## config.mk

```make
export PLATFORM = ihp-sg13g2
export DESIGN_NAME = axi4_lite_slv_reg_bank_flat
export DESIGN_NICKNAME = d
export VERILOG_FILES = /design/src/rtl/axi4_lite_if.sv /design/src/rtl/axi4_lite_slv_reg_bank.sv /design/src/flat_wrapper.sv
export SDC_FILE = /design/constraint.sdc
export NUM_CORES = 1
export LEC_CHECK = 0
export ABC_CLOCK_PERIOD_IN_PS = 1550
export BUFFER_PORTS_ARGS = -buffer_cell sg13g2_buf_2
export CAP_MARGIN = 10
export CORE_ASPECT_RATIO = 1.25
export CORE_MARGIN = 20
export CORE_UTILIZATION = 40
export DETAILED_ROUTE_END_ITERATION = 7
export SETUP_SLACK_MARGIN = 0.3
export SYNTH_ARGS = -nofsm -noshare
export SYNTH_HDL_FRONTEND = slang
export SYNTH_SLANG_ARGS = --single-unit
export TNS_END_PERCENT = 20
```

## constraint.sdc

```tcl
create_clock -name clk -period 1.55 [get_ports clk]
set_clock_uncertainty 0.1 [all_clocks]
set_input_delay 0.31 -clock clk [delete_from_list [all_inputs] [get_ports clk]]
set_output_delay 0.31 -clock clk [all_outputs]
set_load 0.02 [all_outputs]
```

## src/rtl/axi4_lite_if.sv

```systemverilog
// ============================================================================
//  Module   : axi4_lite_if
//  Brief    : AXI4-Lite bus bundle with master and slave modports.
//  Revision : 1.0 - initial release
// ============================================================================
`default_nettype none

interface axi4_lite_if #(
    parameter int ADDR_BIT_WIDTH = 32,
    parameter int DATA_BIT_WIDTH = 32
);
    logic [ADDR_BIT_WIDTH-1:0]   awaddr;
    logic [2:0]                  awprot;
    logic                        awvalid;
    logic                        awready;
    logic [DATA_BIT_WIDTH-1:0]   wdata;
    logic [DATA_BIT_WIDTH/8-1:0] wstrb;
    logic                        wvalid;
    logic                        wready;
    logic [1:0]                  bresp;
    logic                        bvalid;
    logic                        bready;
    logic [ADDR_BIT_WIDTH-1:0]   araddr;
    logic [2:0]                  arprot;
    logic                        arvalid;
    logic                        arready;
    logic [DATA_BIT_WIDTH-1:0]   rdata;
    logic [1:0]                  rresp;
    logic                        rvalid;
    logic                        rready;

    modport mst_port (
        output awaddr, awprot, awvalid, wdata, wstrb, wvalid, bready,
               araddr, arprot, arvalid, rready,
        input  awready, wready, bresp, bvalid, arready, rdata, rresp, rvalid
    );

    modport slv_port (
        input  awaddr, awprot, awvalid, wdata, wstrb, wvalid, bready,
               araddr, arprot, arvalid, rready,
        output awready, wready, bresp, bvalid, arready, rdata, rresp, rvalid
    );
endinterface

`default_nettype wire

```

## src/rtl/axi4_lite_slv_reg_bank.sv

```systemverilog
// ============================================================================
//  Module   : axi4_lite_slv_reg_bank
//  Brief    : AXI4-Lite slave register bank with byte strobes, SLVERR decode
//             and per-register write pulses.
//  Revision : 1.0 - initial release
// ============================================================================
`default_nettype none

module axi4_lite_slv_reg_bank #(
    parameter int ADDR_BIT_WIDTH = 32,
    parameter int DATA_BIT_WIDTH = 32,
    parameter int NUM_REGS       = 16,
    parameter logic [NUM_REGS*DATA_BIT_WIDTH-1:0] REG_RST_VAL = '0
) (
    input  logic                                clk,
    input  logic                                sync_rst,
    axi4_lite_if.slv_port                       axi_if,
    output logic [NUM_REGS*DATA_BIT_WIDTH-1:0]  regs_out,
    output logic [NUM_REGS-1:0]                 wr_pulse
);
    localparam int                        STRB_W   = DATA_BIT_WIDTH / 8;
    localparam int                        ADDR_LSB = $clog2(STRB_W);
    localparam logic [ADDR_BIT_WIDTH-1:0] c_num_regs   = ADDR_BIT_WIDTH'(NUM_REGS);
    localparam logic [1:0]                c_resp_okay  = 2'b00;
    localparam logic [1:0]                c_resp_slverr = 2'b10;

    // Channel state: each flag is one bit of a 1-2 state machine
    logic                        r_aw_held, r_w_held, r_bvalid, r_rvalid;
    logic                        r_awready, r_wready, r_arready;
    logic [ADDR_BIT_WIDTH-1:0]   r_awaddr;
    logic [DATA_BIT_WIDTH-1:0]   r_wdata;
    logic [STRB_W-1:0]           r_wstrb;
    logic [1:0]                  r_bresp, r_rresp;
    logic [DATA_BIT_WIDTH-1:0]   r_rdata;
    logic [DATA_BIT_WIDTH-1:0]   r_regs [NUM_REGS];
    logic [NUM_REGS-1:0]         r_wr_pulse;

    logic                        w_aw_hs, w_w_hs, w_ar_hs, w_commit;
    logic                        w_nxt_aw_held, w_nxt_w_held, w_nxt_bvalid, w_nxt_rvalid;
    logic [ADDR_BIT_WIDTH-1:0]   w_aw_idx, w_ar_idx;
    logic                        w_aw_ok, w_ar_ok;
    logic [DATA_BIT_WIDTH-1:0]   w_rd_data;
    logic                        w_unused_prot;

    assign w_unused_prot = ^{axi_if.awprot, axi_if.arprot};

    // Next-state logic
    always_comb begin
        w_aw_hs  = axi_if.awvalid & r_awready;
        w_w_hs   = axi_if.wvalid  & r_wready;
        w_ar_hs  = axi_if.arvalid & r_arready;
        w_commit = r_aw_held & r_w_held & ~r_bvalid;

        w_aw_idx = r_awaddr >> ADDR_LSB;
        w_ar_idx = axi_if.araddr >> ADDR_LSB;
        w_aw_ok  = (w_aw_idx < c_num_regs);
        w_ar_ok  = (w_ar_idx < c_num_regs);

        w_nxt_aw_held = r_aw_held;
        w_nxt_w_held  = r_w_held;
        if (w_commit) begin
            w_nxt_aw_held = 1'b0;
            w_nxt_w_held  = 1'b0;
        end else begin
            if (w_aw_hs) w_nxt_aw_held = 1'b1;
            if (w_w_hs)  w_nxt_w_held  = 1'b1;
        end
        w_nxt_bvalid = w_commit | (r_bvalid & ~axi_if.bready);
        w_nxt_rvalid = w_ar_hs  | (r_rvalid & ~axi_if.rready);

        // Out-of-range index matches no register, so the mux yields zero
        w_rd_data = '0;
        for (int i = 0; i < NUM_REGS; i++) begin
            if (w_ar_idx == ADDR_BIT_WIDTH'(i)) w_rd_data = r_regs[i];
        end
    end

    // State and datapath registers
    always_ff @(posedge clk) begin
        if (sync_rst) begin
            r_aw_held  <= 1'b0;
            r_w_held   <= 1'b0;
            r_bvalid   <= 1'b0;
            r_rvalid   <= 1'b0;
            r_awready  <= 1'b0;
            r_wready   <= 1'b0;
            r_arready  <= 1'b0;
            r_awaddr   <= '0;
            r_wdata    <= '0;
            r_wstrb    <= '0;
            r_bresp    <= c_resp_okay;
            r_rresp    <= c_resp_okay;
            r_rdata    <= '0;
            r_wr_pulse <= '0;
            for (int i = 0; i < NUM_REGS; i++) begin
                r_regs[i] <= REG_RST_VAL[i*DATA_BIT_WIDTH +: DATA_BIT_WIDTH];
            end
        end else begin
            r_aw_held <= w_nxt_aw_held;
            r_w_held  <= w_nxt_w_held;
            r_bvalid  <= w_nxt_bvalid;
            r_rvalid  <= w_nxt_rvalid;
            r_awready <= ~w_nxt_aw_held;
            r_wready  <= ~w_nxt_w_held;
            r_arready <= ~w_nxt_rvalid;

            if (w_aw_hs) r_awaddr <= axi_if.awaddr;
            if (w_w_hs) begin
                r_wdata <= axi_if.wdata;
                r_wstrb <= axi_if.wstrb;
            end
            if (w_commit) r_bresp <= w_aw_ok ? c_resp_okay : c_resp_slverr;

            r_wr_pulse <= '0;
            for (int i = 0; i < NUM_REGS; i++) begin
                if (w_commit && w_aw_ok && (w_aw_idx == ADDR_BIT_WIDTH'(i))) begin
                    r_wr_pulse[i] <= 1'b1;
                    for (int b = 0; b < STRB_W; b++) begin
                        if (r_wstrb[b]) r_regs[i][b*8 +: 8] <= r_wdata[b*8 +: 8];
                    end
                end
            end

            if (w_ar_hs) begin
                r_rdata <= w_rd_data;
                r_rresp <= w_ar_ok ? c_resp_okay : c_resp_slverr;
            end
        end
    end

    // Outputs
    assign axi_if.awready = r_awready;
    assign axi_if.wready  = r_wready;
    assign axi_if.bvalid  = r_bvalid;
    assign axi_if.bresp   = r_bresp;
    assign axi_if.arready = r_arready;
    assign axi_if.rvalid  = r_rvalid;
    assign axi_if.rdata   = r_rdata;
    assign axi_if.rresp   = r_rresp;
    assign wr_pulse       = r_wr_pulse;

    always_comb begin
        regs_out = '0;
        for (int i = 0; i < NUM_REGS; i++) begin
            regs_out[i*DATA_BIT_WIDTH +: DATA_BIT_WIDTH] = r_regs[i];
        end
    end
endmodule

`default_nettype wire

```

## src/flat_wrapper.sv

```systemverilog
// flat-port wrapper written by rule: the top's interface ports become plain ports
module axi4_lite_slv_reg_bank_flat 
#(
    parameter int ADDR_BIT_WIDTH = 32,
    parameter int DATA_BIT_WIDTH = 32,
    parameter int NUM_REGS       = 16,
    parameter logic [NUM_REGS*DATA_BIT_WIDTH-1:0] REG_RST_VAL = '0
)
  (clk, sync_rst, regs_out, wr_pulse, axi_if_awaddr, axi_if_awprot, axi_if_awvalid, axi_if_wdata, axi_if_wstrb, axi_if_wvalid, axi_if_bready, axi_if_araddr, axi_if_arprot, axi_if_arvalid, axi_if_rready, axi_if_awready, axi_if_wready, axi_if_bresp, axi_if_bvalid, axi_if_arready, axi_if_rdata, axi_if_rresp, axi_if_rvalid);
  axi4_lite_if #(.ADDR_BIT_WIDTH(ADDR_BIT_WIDTH), .DATA_BIT_WIDTH(DATA_BIT_WIDTH)) axi_if_i ();
  input  logic clk;
  input  logic sync_rst;
  output logic [NUM_REGS*DATA_BIT_WIDTH-1:0] regs_out;
  output logic [NUM_REGS-1:0] wr_pulse;
  input wire logic [$bits(axi_if_i.awaddr)-1:0] axi_if_awaddr;
  input wire logic [$bits(axi_if_i.awprot)-1:0] axi_if_awprot;
  input wire logic [$bits(axi_if_i.awvalid)-1:0] axi_if_awvalid;
  input wire logic [$bits(axi_if_i.wdata)-1:0] axi_if_wdata;
  input wire logic [$bits(axi_if_i.wstrb)-1:0] axi_if_wstrb;
  input wire logic [$bits(axi_if_i.wvalid)-1:0] axi_if_wvalid;
  input wire logic [$bits(axi_if_i.bready)-1:0] axi_if_bready;
  input wire logic [$bits(axi_if_i.araddr)-1:0] axi_if_araddr;
  input wire logic [$bits(axi_if_i.arprot)-1:0] axi_if_arprot;
  input wire logic [$bits(axi_if_i.arvalid)-1:0] axi_if_arvalid;
  input wire logic [$bits(axi_if_i.rready)-1:0] axi_if_rready;
  output wire logic [$bits(axi_if_i.awready)-1:0] axi_if_awready;
  output wire logic [$bits(axi_if_i.wready)-1:0] axi_if_wready;
  output wire logic [$bits(axi_if_i.bresp)-1:0] axi_if_bresp;
  output wire logic [$bits(axi_if_i.bvalid)-1:0] axi_if_bvalid;
  output wire logic [$bits(axi_if_i.arready)-1:0] axi_if_arready;
  output wire logic [$bits(axi_if_i.rdata)-1:0] axi_if_rdata;
  output wire logic [$bits(axi_if_i.rresp)-1:0] axi_if_rresp;
  output wire logic [$bits(axi_if_i.rvalid)-1:0] axi_if_rvalid;
  assign axi_if_i.awaddr = axi_if_awaddr;
  assign axi_if_i.awprot = axi_if_awprot;
  assign axi_if_i.awvalid = axi_if_awvalid;
  assign axi_if_i.wdata = axi_if_wdata;
  assign axi_if_i.wstrb = axi_if_wstrb;
  assign axi_if_i.wvalid = axi_if_wvalid;
  assign axi_if_i.bready = axi_if_bready;
  assign axi_if_i.araddr = axi_if_araddr;
  assign axi_if_i.arprot = axi_if_arprot;
  assign axi_if_i.arvalid = axi_if_arvalid;
  assign axi_if_i.rready = axi_if_rready;
  assign axi_if_awready = axi_if_i.awready;
  assign axi_if_wready = axi_if_i.wready;
  assign axi_if_bresp = axi_if_i.bresp;
  assign axi_if_bvalid = axi_if_i.bvalid;
  assign axi_if_arready = axi_if_i.arready;
  assign axi_if_rdata = axi_if_i.rdata;
  assign axi_if_rresp = axi_if_i.rresp;
  assign axi_if_rvalid = axi_if_i.rvalid;
  axi4_lite_slv_reg_bank #(.ADDR_BIT_WIDTH(ADDR_BIT_WIDTH), .DATA_BIT_WIDTH(DATA_BIT_WIDTH), .NUM_REGS(NUM_REGS), .REG_RST_VAL(REG_RST_VAL)) u_core (.clk(clk), .sync_rst(sync_rst), .axi_if(axi_if_i), .regs_out(regs_out), .wr_pulse(wr_pulse));
endmodule
```

## ihp-sg13g2_excerpts/config.mk

```make
# Excerpt of ihp-sg13g2/config.mk
# A value set with ?= is a default, which the design's own settings replace.
export DONT_USE_CELLS += \
sg13g2_lgcp_1 \
sg13g2_sighold \
sg13g2_slgcp_1 \
sg13g2_dfrbp_2
export CORE_MARGIN ?= 17.5
export PLACE_DENSITY ?= 0.65
export MIN_ROUTING_LAYER    ?= Metal2
export MAX_ROUTING_LAYER    ?= Metal5
```

## ihp-sg13g2_excerpts/tech.lef

```lef
# Excerpt of ihp-sg13g2/lef/sg13g2_tech.lef
LAYER Metal2
  TYPE ROUTING ;
  DIRECTION VERTICAL ;
  PITCH 0.48 ;
  WIDTH 0.20 ;
END Metal2
LAYER Metal3
  TYPE ROUTING ;
  DIRECTION HORIZONTAL ;
  PITCH 0.42 ;
  WIDTH 0.20 ;
END Metal3
LAYER Metal4
  TYPE ROUTING ;
  DIRECTION VERTICAL ;
  PITCH 0.48 ;
  WIDTH 0.20 ;
END Metal4
LAYER Metal5
  TYPE ROUTING ;
  DIRECTION HORIZONTAL ;
  PITCH 0.42 ;
  WIDTH 0.20 ;
END Metal5
# Excerpt of ihp-sg13g2/lef/sg13g2_stdcell.lef
SITE CoreSite
  CLASS CORE ;
  SIZE 0.48 BY 3.78 ;
END CoreSite
```

## ihp-sg13g2_excerpts/setRC.tcl

```tcl
# Excerpt of ihp-sg13g2/setRC.tcl
# Resistance in kohm and capacitance in pF, per um of wire. Final timing uses extracted values instead.
set_layer_rc -layer Metal2 -resistance 2.53519E-03 -capacitance 1.69121E-04
set_layer_rc -layer Metal3 -resistance 1.54329E-03 -capacitance 1.82832E-04
set_layer_rc -layer Metal4 -resistance 6.31424E-04 -capacitance 1.66454E-04
set_layer_rc -layer Metal5 -resistance 6.84051E-04 -capacitance 8.57431E-05
set_wire_rc -signal -resistance 2.07259E-03 -capacitance 1.73072E-04
set_wire_rc -clock -resistance 2.48603E-03 -capacitance 1.44812E-04
```

## ihp-sg13g2_excerpts/cells.lib

```liberty
/* Excerpt of the cell library that the flow read, with its values unchanged. Cells: for some kinds
   of gate, the type with the most total area after synthesis of the first run. Some cells of the
   worst setup path after synthesis of the first run are included. Some of that path's arcs have
   their delay table, in full. Where several tables fit an arc's edges, the slowest sets its delay;
   tables that set no delay on this path are left out. Everything else is left out. */
/* ihp-sg13g2/lib/sg13g2_stdcell_typ_1p20V_25C.lib */
library (sg13g2_stdcell_typ_1p20V_25C) {
  delay_model : table_lookup;
  capacitive_load_unit (1,pf);
  leakage_power_unit : "1pW";
  time_unit : "1ns";
  voltage_unit : "1V";
  input_threshold_pct_fall : 50;
  input_threshold_pct_rise : 50;
  nom_temperature : 25;
  nom_voltage : 1.2;
  output_threshold_pct_fall : 50;
  output_threshold_pct_rise : 50;
  slew_lower_threshold_pct_fall : 20;
  slew_lower_threshold_pct_rise : 20;
  slew_upper_threshold_pct_fall : 80;
  slew_upper_threshold_pct_rise : 80;
  operating_conditions (sg13g2_stdcell_typ_1p20V_25C) {
    process : 1;
    temperature : 25;
    voltage : 1.2;
  }
  lu_table_template (TIMING_DELAY_7x7ds1) {
    variable_1 : input_net_transition;
    variable_2 : total_output_net_capacitance;
  }
  cell (sg13g2_buf_4) {
    area : 14.5152;
    pin (X) {
      direction : "output";
      function : "A";
      max_capacitance : 1.2;
      timing () {
        related_pin : "A";
        timing_sense : positive_unate;
        timing_type : combinational;
        cell_rise (TIMING_DELAY_7x7ds1) {
          index_1 ("0.0186, 0.0966, 0.174, 0.3294, 0.6408, 1.263, 2.5074");
          index_2 ("0.001, 0.0936, 0.156, 0.2592, 0.432, 0.72, 1.2");
          values ( \
            "0.0708627, 0.146472, 0.190494, 0.262318, 0.382614, 0.582578, 0.915767", \
            "0.112562, 0.189354, 0.233147, 0.305124, 0.425221, 0.625319, 0.958699", \
            "0.142069, 0.221334, 0.264958, 0.336668, 0.456993, 0.657009, 0.989728", \
            "0.186016, 0.270647, 0.313167, 0.384914, 0.504516, 0.704125, 1.03711", \
            "0.250398, 0.343617, 0.387176, 0.458528, 0.576566, 0.774763, 1.10751", \
            "0.343592, 0.452729, 0.497676, 0.567669, 0.685707, 0.882699, 1.21466", \
            "0.476174, 0.609273, 0.659483, 0.731131, 0.84833, 1.04444, 1.3752" \
          );
        }
      }
    }
    pin (A) {
      direction : "input";
      capacitance : 0.00370215;
      rise_capacitance : 0.0038592;
      fall_capacitance : 0.00354511;
    }
  }
  cell (sg13g2_dfrbpq_1) {
    area : 48.9888;
    cell_leakage_power : 510.516;
    pin (Q) {
      direction : "output";
      function : "IQ";
      max_capacitance : 0.3;
    }
    pin (CLK) {
      direction : "input";
      capacitance : 0.00276968;
      rise_capacitance : 0.00296935;
      fall_capacitance : 0.00253673;
    }
    pin (D) {
      direction : "input";
      capacitance : 0.00141962;
      rise_capacitance : 0.00140953;
      fall_capacitance : 0.00142972;
    }
    pin (RESET_B) {
      direction : "input";
      capacitance : 0.00508666;
      rise_capacitance : 0.00509659;
      fall_capacitance : 0.00507838;
    }
    ff (IQ,IQN) {
      clear : "RESET_B'";
      clocked_on : "CLK";
      next_state : "D";
    }
  }
  cell (sg13g2_mux2_1) {
    area : 18.144;
    cell_leakage_power : 246.339;
    pin (X) {
      direction : "output";
      function : "(!S*A0)+(S*A1)";
      max_capacitance : 0.3;
      timing () {
        related_pin : "S";
        timing_sense : negative_unate;
        timing_type : combinational;
        when : "(A0 * !A1)";
        cell_rise (TIMING_DELAY_7x7ds1) {
          index_1 ("0.0186, 0.0966, 0.174, 0.3294, 0.6408, 1.263, 2.5074");
          index_2 ("0.001, 0.0234, 0.039, 0.0648, 0.108, 0.18, 0.3");
          values ( \
            "0.115562, 0.184804, 0.228487, 0.300162, 0.420002, 0.619189, 0.950864", \
            "0.148863, 0.218209, 0.261906, 0.333675, 0.453421, 0.652689, 0.984593", \
            "0.169573, 0.238893, 0.282511, 0.354227, 0.473924, 0.673092, 1.00505", \
            "0.198968, 0.268352, 0.312032, 0.383808, 0.503451, 0.702602, 1.03451", \
            "0.239616, 0.309238, 0.352924, 0.424786, 0.544443, 0.743686, 1.07545", \
            "0.291374, 0.361519, 0.405289, 0.477068, 0.596893, 0.796155, 1.12786", \
            "0.354329, 0.426147, 0.46997, 0.541779, 0.661602, 0.861093, 1.19323" \
          );
        }
      }
    }
    pin (A0) {
      direction : "input";
      capacitance : 0.00278055;
      rise_capacitance : 0.00282301;
      fall_capacitance : 0.00273808;
    }
    pin (A1) {
      direction : "input";
      capacitance : 0.00288461;
      rise_capacitance : 0.0029269;
      fall_capacitance : 0.00284232;
    }
    pin (S) {
      direction : "input";
      capacitance : 0.00505031;
      rise_capacitance : 0.00509659;
      fall_capacitance : 0.00500403;
    }
  }
  cell (sg13g2_nor2b_1) {
    area : 9.072;
    cell_leakage_power : 130.258;
    pin (Y) {
      direction : "output";
      function : "!(A+!B_N)";
      max_capacitance : 0.3;
    }
    pin (A) {
      direction : "input";
      capacitance : 0.00292348;
      rise_capacitance : 0.00299738;
      fall_capacitance : 0.00284958;
    }
    pin (B_N) {
      direction : "input";
      capacitance : 0.00226593;
      rise_capacitance : 0.00229613;
      fall_capacitance : 0.00223574;
    }
  }
  cell (sg13g2_or4_1) {
    area : 14.5152;
    pin (X) {
      direction : "output";
      function : "(A+B+C+D)";
      max_capacitance : 0.3;
      timing () {
        related_pin : "A";
        timing_sense : positive_unate;
        timing_type : combinational;
        cell_fall (TIMING_DELAY_7x7ds1) {
          index_1 ("0.0186, 0.0966, 0.174, 0.3294, 0.6408, 1.263, 2.5074");
          index_2 ("0.001, 0.0234, 0.039, 0.0648, 0.108, 0.18, 0.3");
          values ( \
            "0.186325, 0.273292, 0.314355, 0.376627, 0.47518, 0.635858, 0.90263", \
            "0.21251, 0.299456, 0.341238, 0.403, 0.501472, 0.662333, 0.928837", \
            "0.231399, 0.318971, 0.360401, 0.422785, 0.520952, 0.681753, 0.948369", \
            "0.259576, 0.349301, 0.391453, 0.454151, 0.552887, 0.713769, 0.980452", \
            "0.297874, 0.392412, 0.436033, 0.500334, 0.599201, 0.760749, 1.0277", \
            "0.342544, 0.448359, 0.494647, 0.560988, 0.661532, 0.823234, 1.09098", \
            "0.390952, 0.517973, 0.570618, 0.642783, 0.748923, 0.912335, 1.18113" \
          );
        }
      }
    }
    pin (A) {
      direction : "input";
      capacitance : 0.00258785;
      rise_capacitance : 0.00260102;
      fall_capacitance : 0.00257468;
    }
    pin (B) {
      direction : "input";
      capacitance : 0.00249715;
      rise_capacitance : 0.00253225;
      fall_capacitance : 0.00246206;
    }
    pin (C) {
      direction : "input";
      capacitance : 0.00246439;
      rise_capacitance : 0.00251537;
      fall_capacitance : 0.00241342;
    }
    pin (D) {
      direction : "input";
      capacitance : 0.00238229;
      rise_capacitance : 0.00248657;
      fall_capacitance : 0.00227801;
    }
  }
}
```

; ---- Use of the excerpt's cells after synthesis of the first run
[synth_cell_usage]
columns = cell_type, n, area_um2
row1 = dfrbpq_1, 635, 31107.9
row2 = mux2_1, 343, 6223.4
row3 = nor2b_1, 330, 2993.8
row4 = buf_4, 91, 1320.9
row5 = or4_1, 8, 116.1
row6 = types not in the excerpt (31), 1702, 16259.4
row7 = total, 3109, 58021.5

; ---- Worst setup path after synthesis of the first run, arc by arc
; Ideal clock, no wire load.
[synth_path_start]
kind = register -> register
launch_clock_arrival_ns = 0.0000
[synth_path_arcs]
columns = cell_type, arc, edge_in_out, in_slew_ns, load_pF, arc_delay_ns, out_arrival_ns
row1 = dfrbpq_1, CLK to Q, rise to fall, 0.0000, 0.0282, 0.2107, 0.2107
row2 = nand3b_1, A_N to Y, fall to fall, 0.0929, 0.0036, 0.1219, 0.3326
row3 = buf_4, A to X, fall to fall, 0.0611, 0.0177, 0.0945, 0.4271
row4 = or4_1, A to X, fall to fall, 0.0299, 0.0036, 0.2000, 0.6270
row5 = buf_4, A to X, fall to fall, 0.0439, 0.0158, 0.0849, 0.7119
row6 = nor4_2, D to Y, fall to rise, 0.0280, 0.0039, 0.0825, 0.7945
row7 = buf_4, A to X, rise to rise, 0.0967, 0.0275, 0.1346, 0.9291
row8 = and2_1, B to X, rise to rise, 0.0469, 0.0039, 0.0909, 1.0200
row9 = buf_4, A to X, rise to rise, 0.0319, 0.0138, 0.0884, 1.1084
row10 = nand2_1, B to Y, rise to fall, 0.0318, 0.0036, 0.0500, 1.1585
row11 = buf_4, A to X, fall to fall, 0.0453, 0.0400, 0.1024, 1.2609
row12 = mux2_1, S to X, fall to rise, 0.0454, 0.0014, 0.1283, 1.3892
[synth_capture]
arrival_time_ns = 1.3892
t_required_ns = 1.3319
slack_ns = -0.0573

==> results of run 1 <==
per-stage QoR:
stage	area [µm²]	total power, W	worst slack, ps	hold WS (ps)	cells
final	82900	0.0384	-330	88.3	5033
after global routing	82900	0.0390	-369	19.1	5033
after CTS	80700	0.0382	-273	2.81	4970
after detailed placement	73400	0.0240	-522	197	4753
after global placement	73400	0.0240	-489	187	4753
after floorplan	62900	0.0233	-19.8	176	3744
metal layers:
layer / track usage / vias to the layer above / routed length [µm]
Metal3: 0.238 / 1849 / 93400
Metal2: 0.361 / 15041 / 103000
Metal4: 0.0245 / 49 / 21300
Metal5: 0.000444 / - / 611
Metal1: - / 14705 / -
worst max-delay path, stage by stage (launching register included):
cell	delay [ps]
dfrbpq_1	170
or4_1	220
buf_1	80
nor4_2	180
nand4_1	200
buf_4	140
nor3_2	160
buf_8	140
nand2_2	60
buf_8	120
buf_1	80
mux2_1	130
how the worst max path moves through the flow:
stage	from	end	slack [ps]	depth (start not counted)
after global routing	u_core.r_awaddr[26]	u_core.r_regs[1][122]	-370	12
final	u_core.r_awaddr[13]	u_core.r_regs[0][176]	-330	11
after floorplan	u_core.axi_if.bvalid	u_core.r_regs[1][34]	-20	11
after global placement	axi_if_araddr[14]	u_core.axi_if.rdata[13]	-490	11
after detailed placement	axi_if_araddr[14]	u_core.axi_if.rdata[13]	-520	11
after CTS	u_core.r_awaddr[7]	u_core.r_regs[0][5]	-270	8
layout make-up:
class | count | area (µm²)
fillers | 7512 | 59900
flip-flops and latches | 635 | 31300
multi-input cells | 2098 | 23300
repair buffers | 1551 | 19200
tie cells | 637 | 4620
clock buffers | 98 | 4450
inverters | 14 | 76.2
flip-flops by register name (all words and copies together), names as in the netlist:
register               count
u_core.r_aw_held           1
u_core.axi_if.rvalid       1
u_core.axi_if.bresp        1
u_core.r_regs            512
u_core.axi_if.bvalid       1
u_core.axi_if.rresp        1
u_core.r_awaddr           30
u_core.r_wdata            32
u_core.axi_if.arready      1
u_core.axi_if.wready       1
u_core.wr_pulse           16
u_core.axi_if.rdata       32
u_core.r_w_held            1
u_core.r_wstrb             4
u_core.axi_if.awready      1
cell usage in the layout (no fill, tap or decap), drive strengths merged, types with 13 or more instances in the layout:
cell type	n
nand4	53
nor2b	331
nand2	253
buf	1589
dfrbpq	635
nand3	285
and2	45
tiehi	635
a21o	15
a221oi	13
nor3	40
nor4	52
o21ai	240
mux2	343
nor2	49
and4	51
a21oi	161
dlygate4sd3	60
inv	14
and3	17
a22oi	128
timing repair:
action,CTS,global route
cloned,0,0
pin swaps,121,81
setup endpoints to repair,691,844
setup buffers,61,61
resized for setup,192,229
endpoints found under the hold margin,58,2
hold buffers,58,2
report_power, final:
group,internal [W],switching [W],total [W]
Combinational,0.000559,0.000983,0.00154
Sequential,0.0224,0.000119,0.0225
Clock,0.00919,0.00516,0.0143
cell families after synthesis:
family	after synthesis
buffers and inverters	374
DFF	635
and+or+nand+nor	1196
muxes	345
other	2
AOI/OAI and AO/OA	557
==> summary.txt, run 1 <==
P per Cell Area = 463 mW/mm²
Distinct cells, synth = 36
1st-iter DRT viols = 3140
Number of max-fanout violations in the final report = 1
CP Capture Type = flip-flop
Die area = 0.177 mm²
Avg WL per Cell = 43.4 µm
Via density = 6.29
Crit path time final = 1880 ps
Num rows = 111
Share of the synthesized area in the top cell type = 0.536
Compound-Gate Fraction of Synth Area = 0.0938
Hold Path Origin = axi_if_wstrb[0]
Io pins = 682
HPWL after DPL = 179 mm
Die Wd = 381 µm
Worst Path Required = 1690 ps
Area of the core = 0.143 mm²
Sequential share of the synthesized area = 0.536
Worst reg2reg setup slack = -330 ps
Grt ovf = 0
Clock sinks = 635
Post-synth top area cell = dfrbpq_1
Final Wtd Congestion = 0.602
R2r endpoint = u_core.r_regs[0][176]
Well Taps = 0
Max FO, Critical Path = 8
Mapped Area = 0.0580 mm²
CTS tree = built
Nets = 5147
RSZ-0062 raised after global routing = true
Vias in the first global route = 29883
Post-route DRC = 0
Total Routing Usage GR = 0.153
Hold Crit Depth = 3
Initial antenna violation count = 0
Setup TNS = -105430 ps
Syn Area/Cell = 18.7 µm²
Yosys warning count = 1
Dominant cells by area after synthesis = dfrbpq_1 (54%), mux2_1 (11%), nor2b_1 (5.2%)
Final Hold Fails = 0
CP startpoint kind = flip-flop
Maximum vdd drop = 24600 µV
Area Growth Syn to Fin = 42.9%
Status = complete, but fails checks
Tightest Pin Transition = 329 ps
Multiplexer share of the synthesized area = 0.109
WS Path Type = reg -> reg
TritonRoute pass-1 iters = 5
Ys flop type = dfrbpq_1
Maxcap violations = 0
Height of the chip = 466 µm
Rel. slew slack = 0.869
Post-synthesis cell count = 3109
Failing checks = fanout limit, setup timing
Peak Freq = 532 MHz
Worst skew pair latency = 360 ps
Vias post-DR = 31644
Launch point of the worst reg-to-reg path = u_core.r_awaddr[13]
Post-Route WL = 218 mm
CP Data Arrival Time = 2020 ps
Tcrit/Tclk final = 1.21
Setup violations, final = 545
Final Core Density = 0.581
Starting Density = 0.406
Most instantiated cells after synthesis = dfrbpq_1 (635), mux2_1 (343), nor2b_1 (330)
Clock tree buffer depth = 3
Share of cells above drive strength 1 = 0.283
Htree depth = 4
R2r worst-path depth = 11
Synthesized flop and latch total = 635
Hold WC Path Type = in -> reg
CTS Buf Count = 97
Leakage = 4390 nW
Area share of and/or/nand/nor cells after synthesis = 0.192
Clock transition at path regs = 30 ps
Main combinational cell family by area after synthesis = simple AND/OR/NAND/NOR gates
XOR/XNOR Fraction of Synth Area = 0
Root buf cell = buf_16
Slew Limit Fails = 0
PortBufs = 669
N_diodes = 0
WHS Endpoint = u_core.r_wstrb[0]
Largest net degree at the start of global routing = 17
Setup ws final = -330 ps
Most frequent cell after synthesis = dfrbpq_1
Global-route wire length before repair = 287 mm
Post-route ant nets = 0
(Power assumes the default switching activity.)
==> run 2: changes to the inputs <==
- CORE_ASPECT_RATIO: 1.25 -> 0.5
==> summary.txt, run 2 (same netlist as run 1, synthesis figures left out) <==
Worst Path Required = 1670 ps
Hold Path Origin = axi_if_wdata[25]
Htree depth = 4
P per Cell Area = 483 mW/mm²
Worst Setup SP = u_core.r_awaddr[14]
Clock transition at path regs = 30 ps
Via density = 6.39
Post-DP Area = 0.0732 mm²
WS Path Type = reg -> reg
Tcrit/Tclk final = 1.13
Share of cells above drive strength 1 = 0.270
RSZ-0062 raised after global routing = true
CP Capture Type = flip-flop
Worst skew pair latency = 340 ps
Worst reg2reg setup slack = -200 ps
WL Metal4 = 19.6 mm
Setup TNS = -65420 ps
Initial antenna violation count = 0
Fin Hold WS = 56.6 ps
HPWL after DPL = 174 mm
Max reg flops = 512
N_diodes = 0
Starting Density = 0.408
Fillers = 7552
CP Data Arrival Time = 1870 ps
Crit path time final = 1750 ps
Final Power = 0.0383 W
Launch point of the worst reg-to-reg path = u_core.r_awaddr[14]
Max FO, Critical Path = 8
Post-Route WL = 212 mm
Vias post-DR = 31320
Largest register by flop count = u_core.r_regs
R2r worst-path depth = 8
Design area = 0.0793 mm²
Root buf cell = buf_16
Metal3 routed WL = 84.3 mm
Setup violations, final = 532
Area of the core = 0.142 mm²
Nets = 5015
Maxcap violations = 0
Height of the chip = 309 µm
Num rows = 70
Failing checks = fanout limit, setup timing
Status = complete, but fails checks
Avg WL per Cell = 43.2 µm
Grt ovf = 0
Setup ws final = -203 ps
Final Wtd Congestion = 0.565
Clock sinks = 635
Well Taps = 0
1st-iter DRT viols = 2986
Final Hold Fails = 0
Vias in the first global route = 29951
Die area = 0.179 mm²
CTS tree = built
CTS Buf Count = 97
Global-route wire length before repair = 284 mm
Hold Crit Depth = 3
Leakage = 4540 nW
TritonRoute pass-1 iters = 5
DRT Metal2 WL = 105 mm
Maximum vdd drop = 15800 µV
Slew Limit Fails = 0
Tightest Pin Transition = 338 ps
Clock tree buffer depth = 3
Post-route DRC = 0
Die Wd = 579 µm
Area Growth Syn to Fin = 36.7%
Total Routing Usage GR = 0.146
Post-route ant nets = 0
CP startpoint kind = flip-flop
PortBufs = 669
Hold WC Path Type = in -> reg
R2r endpoint = u_core.r_regs[1][33]
Largest net degree at the start of global routing = 17
Max Used Layer = Metal5
Rel. slew slack = 0.865
Commonest non-fill, non-tap cell in the layout = buf_2
WHS Endpoint = u_core.r_wdata[25]
Number of max-fanout violations in the final report = 1
Io pins = 682
Most frequent cells in the layout = buf_2 (783), tiehi (635), dfrbpq_1 (579)
Peak Freq = 571 MHz
[run 2: critical path: stages (launching register included)]
cell	delay [ps]
dfrbpq_1	170
or4_1	240
or4_1	290
nor4_2	230
and2_2	190
buf_8	90
nand2_2	60
buf_8	110
mux2_1	140
[run 2: what timing repair did]
item                                   4_1_cts  5_1_grt
endpoints found under the hold margin       41        0
gates resized for setup                     92       96
gates cloned                                 0        0
setup endpoints to repair                  574      614
setup buffers                                9        6
pin swaps                                  108       91
hold buffers                                41        0
[run 2: report_power, final]
part | internal (W) | switching (W)
clock | 0.00919 | 0.00513
combinational | 0.000501 | 0.000961
sequential | 0.0224 | 0.000116
[run 2: worst max path at each step]
stage | to | cells past startpoint | slack [ps]
CTS | u_core.r_regs[0][21] | 9 | -210
floorplan | u_core.r_regs[1][34] | 11 | -20
global placement | u_core.axi_if.rdata[1] | 10 | -540
detailed placement | u_core.axi_if.rdata[25] | 10 | -540
finish | u_core.r_regs[1][33] | 8 | -200
global route | u_core.r_regs[1][94] | 8 | -290
[run 2: area by class of cell]
class	instances	area, µm²	area share
clock buffer	98	4450	0.0560
inverter	14	76.2	0.000961
multi-input combinational	2098	23200	0.292
sequential	635	31200	0.393
tie	637	4620	0.0583
timing repair buffer	1419	15800	0.199
[run 2: metal layers]
layer | global-route usage | vias to the layer above
Metal1 | - | 14394
Metal2 | 0.363 | 14783
Metal3 | 0.216 | 1990
Metal4 | 0.0172 | 153
Metal5 | 0.00420 | -
[run 2: through the flow]
stage | utilization | worst slack [ps] | std cells
floorplan | - | -19.8 | 3744
global placement | 0.514 | -536 | 4747
detailed placement | 0.514 | -537 | 4747
CTS | 0.554 | -211 | 4895
global route | 0.557 | -288 | 4901
finish | 0.557 | -203 | 4901
==> run 3: changes to the inputs <==
--- a/constraint.sdc
+++ b/constraint.sdc
@@ -4,2 +4,2 @@
 set_output_delay 0.31 -clock clk [all_outputs]
-set_load 0.02 [all_outputs]
+set_load 0.1 [all_outputs]
==> summary.txt, run 3 (same netlist as run 1, synthesis figures left out) <==
Area Growth Syn to Fin = 40.9%
Fillers = 7308
Area of the multi-input gates = 0.0233 mm²
Setup ws final = -263 ps
RSZ-0062 raised after global routing = true
Most frequent cells in the layout = buf_2 (719), tiehi (635), dfrbpq_1 (591)
Max FO, Critical Path = 5
Failing checks = fanout limit, setup timing
Htree depth = 4
1st-iter DRT viols = 3283
Hold WC Path Type = in -> reg
Maximum vdd drop = 11900 µV
Post-Route WL = 226 mm
Vias in the first global route = 30197
Well Taps = 0
CP startpoint kind = flip-flop
Tightest Pin Transition = 370 ps
Share of cells above drive strength 1 = 0.270
Peak Freq = 552 MHz
Avg WL per Cell = 45.6 µm
Area of the core = 0.142 mm²
Worst skew pair latency = 360 ps
Worst Path Required = 1680 ps
Commonest non-fill, non-tap cell in the layout = buf_2
Final Power = 0.0385 W
Dpl ws = -504 ps
Max reg flops = 512
Clock sinks = 635
Global-route wire length before repair = 298 mm
Post-route DRC = 0
Rel. slew slack = 0.852
Status = complete, but fails checks
Final Wtd Congestion = 0.646
Worst reg2reg setup slack = -260 ps
Die area = 0.179 mm²
Tcrit/Tclk final = 1.17
HPWL after DPL = 187 mm
Final Hold Fails = 0
Final Core Density = 0.574
Maxcap violations = 0
CTS Buf Count = 97
Height of the chip = 309 µm
P per Cell Area = 471 mW/mm²
Grt ovf = 0
Nets = 5074
Setup violations, final = 518
TritonRoute pass-1 iters = 5
Crit path time final = 1810 ps
WS Path Type = reg -> reg
PortBufs = 669
Vias post-DR = 31924
Leakage = 4460 nW
Number of max-fanout violations in the final report = 1
Total Routing Usage GR = 0.155
Clock tree buffer depth = 3
Starting Density = 0.408
Via density = 6.43
Root buf cell = buf_16
Clock transition at path regs = 20 ps
Io pins = 682
Initial antenna violation count = 0
Num rows = 70
Slew Limit Fails = 0
Largest net degree at the start of global routing = 17
Largest register by flop count = u_core.r_regs
CTS tree = built
CP Capture Type = flip-flop
Post-route ant nets = 0
CP Data Arrival Time = 1940 ps
Die Wd = 579 µm
Sequential Area = 0.0312 mm²
run 3: cell count changes in the layout (fill, tap and decap cells not counted), sizes merged:
cell / previous run / this run
dlygate4sd3: 41 / 38
antennanp: 0 / 1
buf: 1476 / 1538
run 3: cell type report:
cell class | instances | share of cell area
inverter | 14 | 0.000932
clock buffer | 98 | 0.0544
timing repair buffer | 1478 | 0.221
multi-input combinational | 2098 | 0.285
sequential | 635 | 0.381
antenna | 1 | 0.0000666
tie | 637 | 0.0565
run 3: final timing paths:
check	from	end	cells past startpoint
max	u_core.r_awaddr[17]	u_core.r_regs[1][43]	10
min	axi_if_wdata[26]	u_core.r_wdata[26]	3
min reg2reg	u_core.r_awaddr[23]	u_core.r_awaddr[23]	2
max reg2reg	u_core.r_awaddr[17]	u_core.r_regs[1][43]	10
run 3: worst max-delay path, stage by stage (launching register included):
cell,delay (ps)
dfrbpq_1,170
or4_1,230
or4_1,300
nor4_2,210
buf_1,110
and2_1,100
buf_8,100
nand2_2,60
buf_8,110
buf_16,80
mux2_1,130
run 3: layer usage:
| layer | share of wire | GRT usage | wire length [µm] | vias to the layer above |
|---|---|---|---|---|
| Metal1 | - | - | - | 14522 |
| Metal2 | 0.46 | 0.359 | 105000 | 15073 |
| Metal3 | 0.43 | 0.250 | 97600 | 2102 |
| Metal4 | 0.087 | 0.0180 | 19600 | 227 |
| Metal5 | 0.017 | 0.00656 | 3770 | - |
run 3: what timing repair did:
item / in CTS / in global routing
pin swaps: 153 / 56
endpoints found under the setup margin: 1078 / 1089
setup buffers: 15 / 45
hold buffers: 37 / 1
hold endpoints to repair: 37 / 1
gates resized for setup: 190 / 212
run 3: metrics by stage:
step	setup TNS, ps	hold WS (ps)	area [µm²]	cells
2_1_floorplan	-25870	176	62800	3744
3_5_place_dp	-86880	197	73000	4764
5_1_grt	-123010	0.194	81800	4960
3_3_place_gp	-68260	190	73000	4761
4_1_cts	-67680	1.25	79400	4914
6_report	-66850	56.3	81800	4961
run 3: power by group:
| group | total (W) | internal, W | switching (W) |
|---|---|---|---|
| clock network | 0.0144 | 0.00919 | 0.00518 |
| registers | 0.0225 | 0.0224 | 0.000139 |
| logic | 0.00164 | 0.000491 | 0.00115 |
| total | 0.0385 | 0.0321 | 0.00647 |
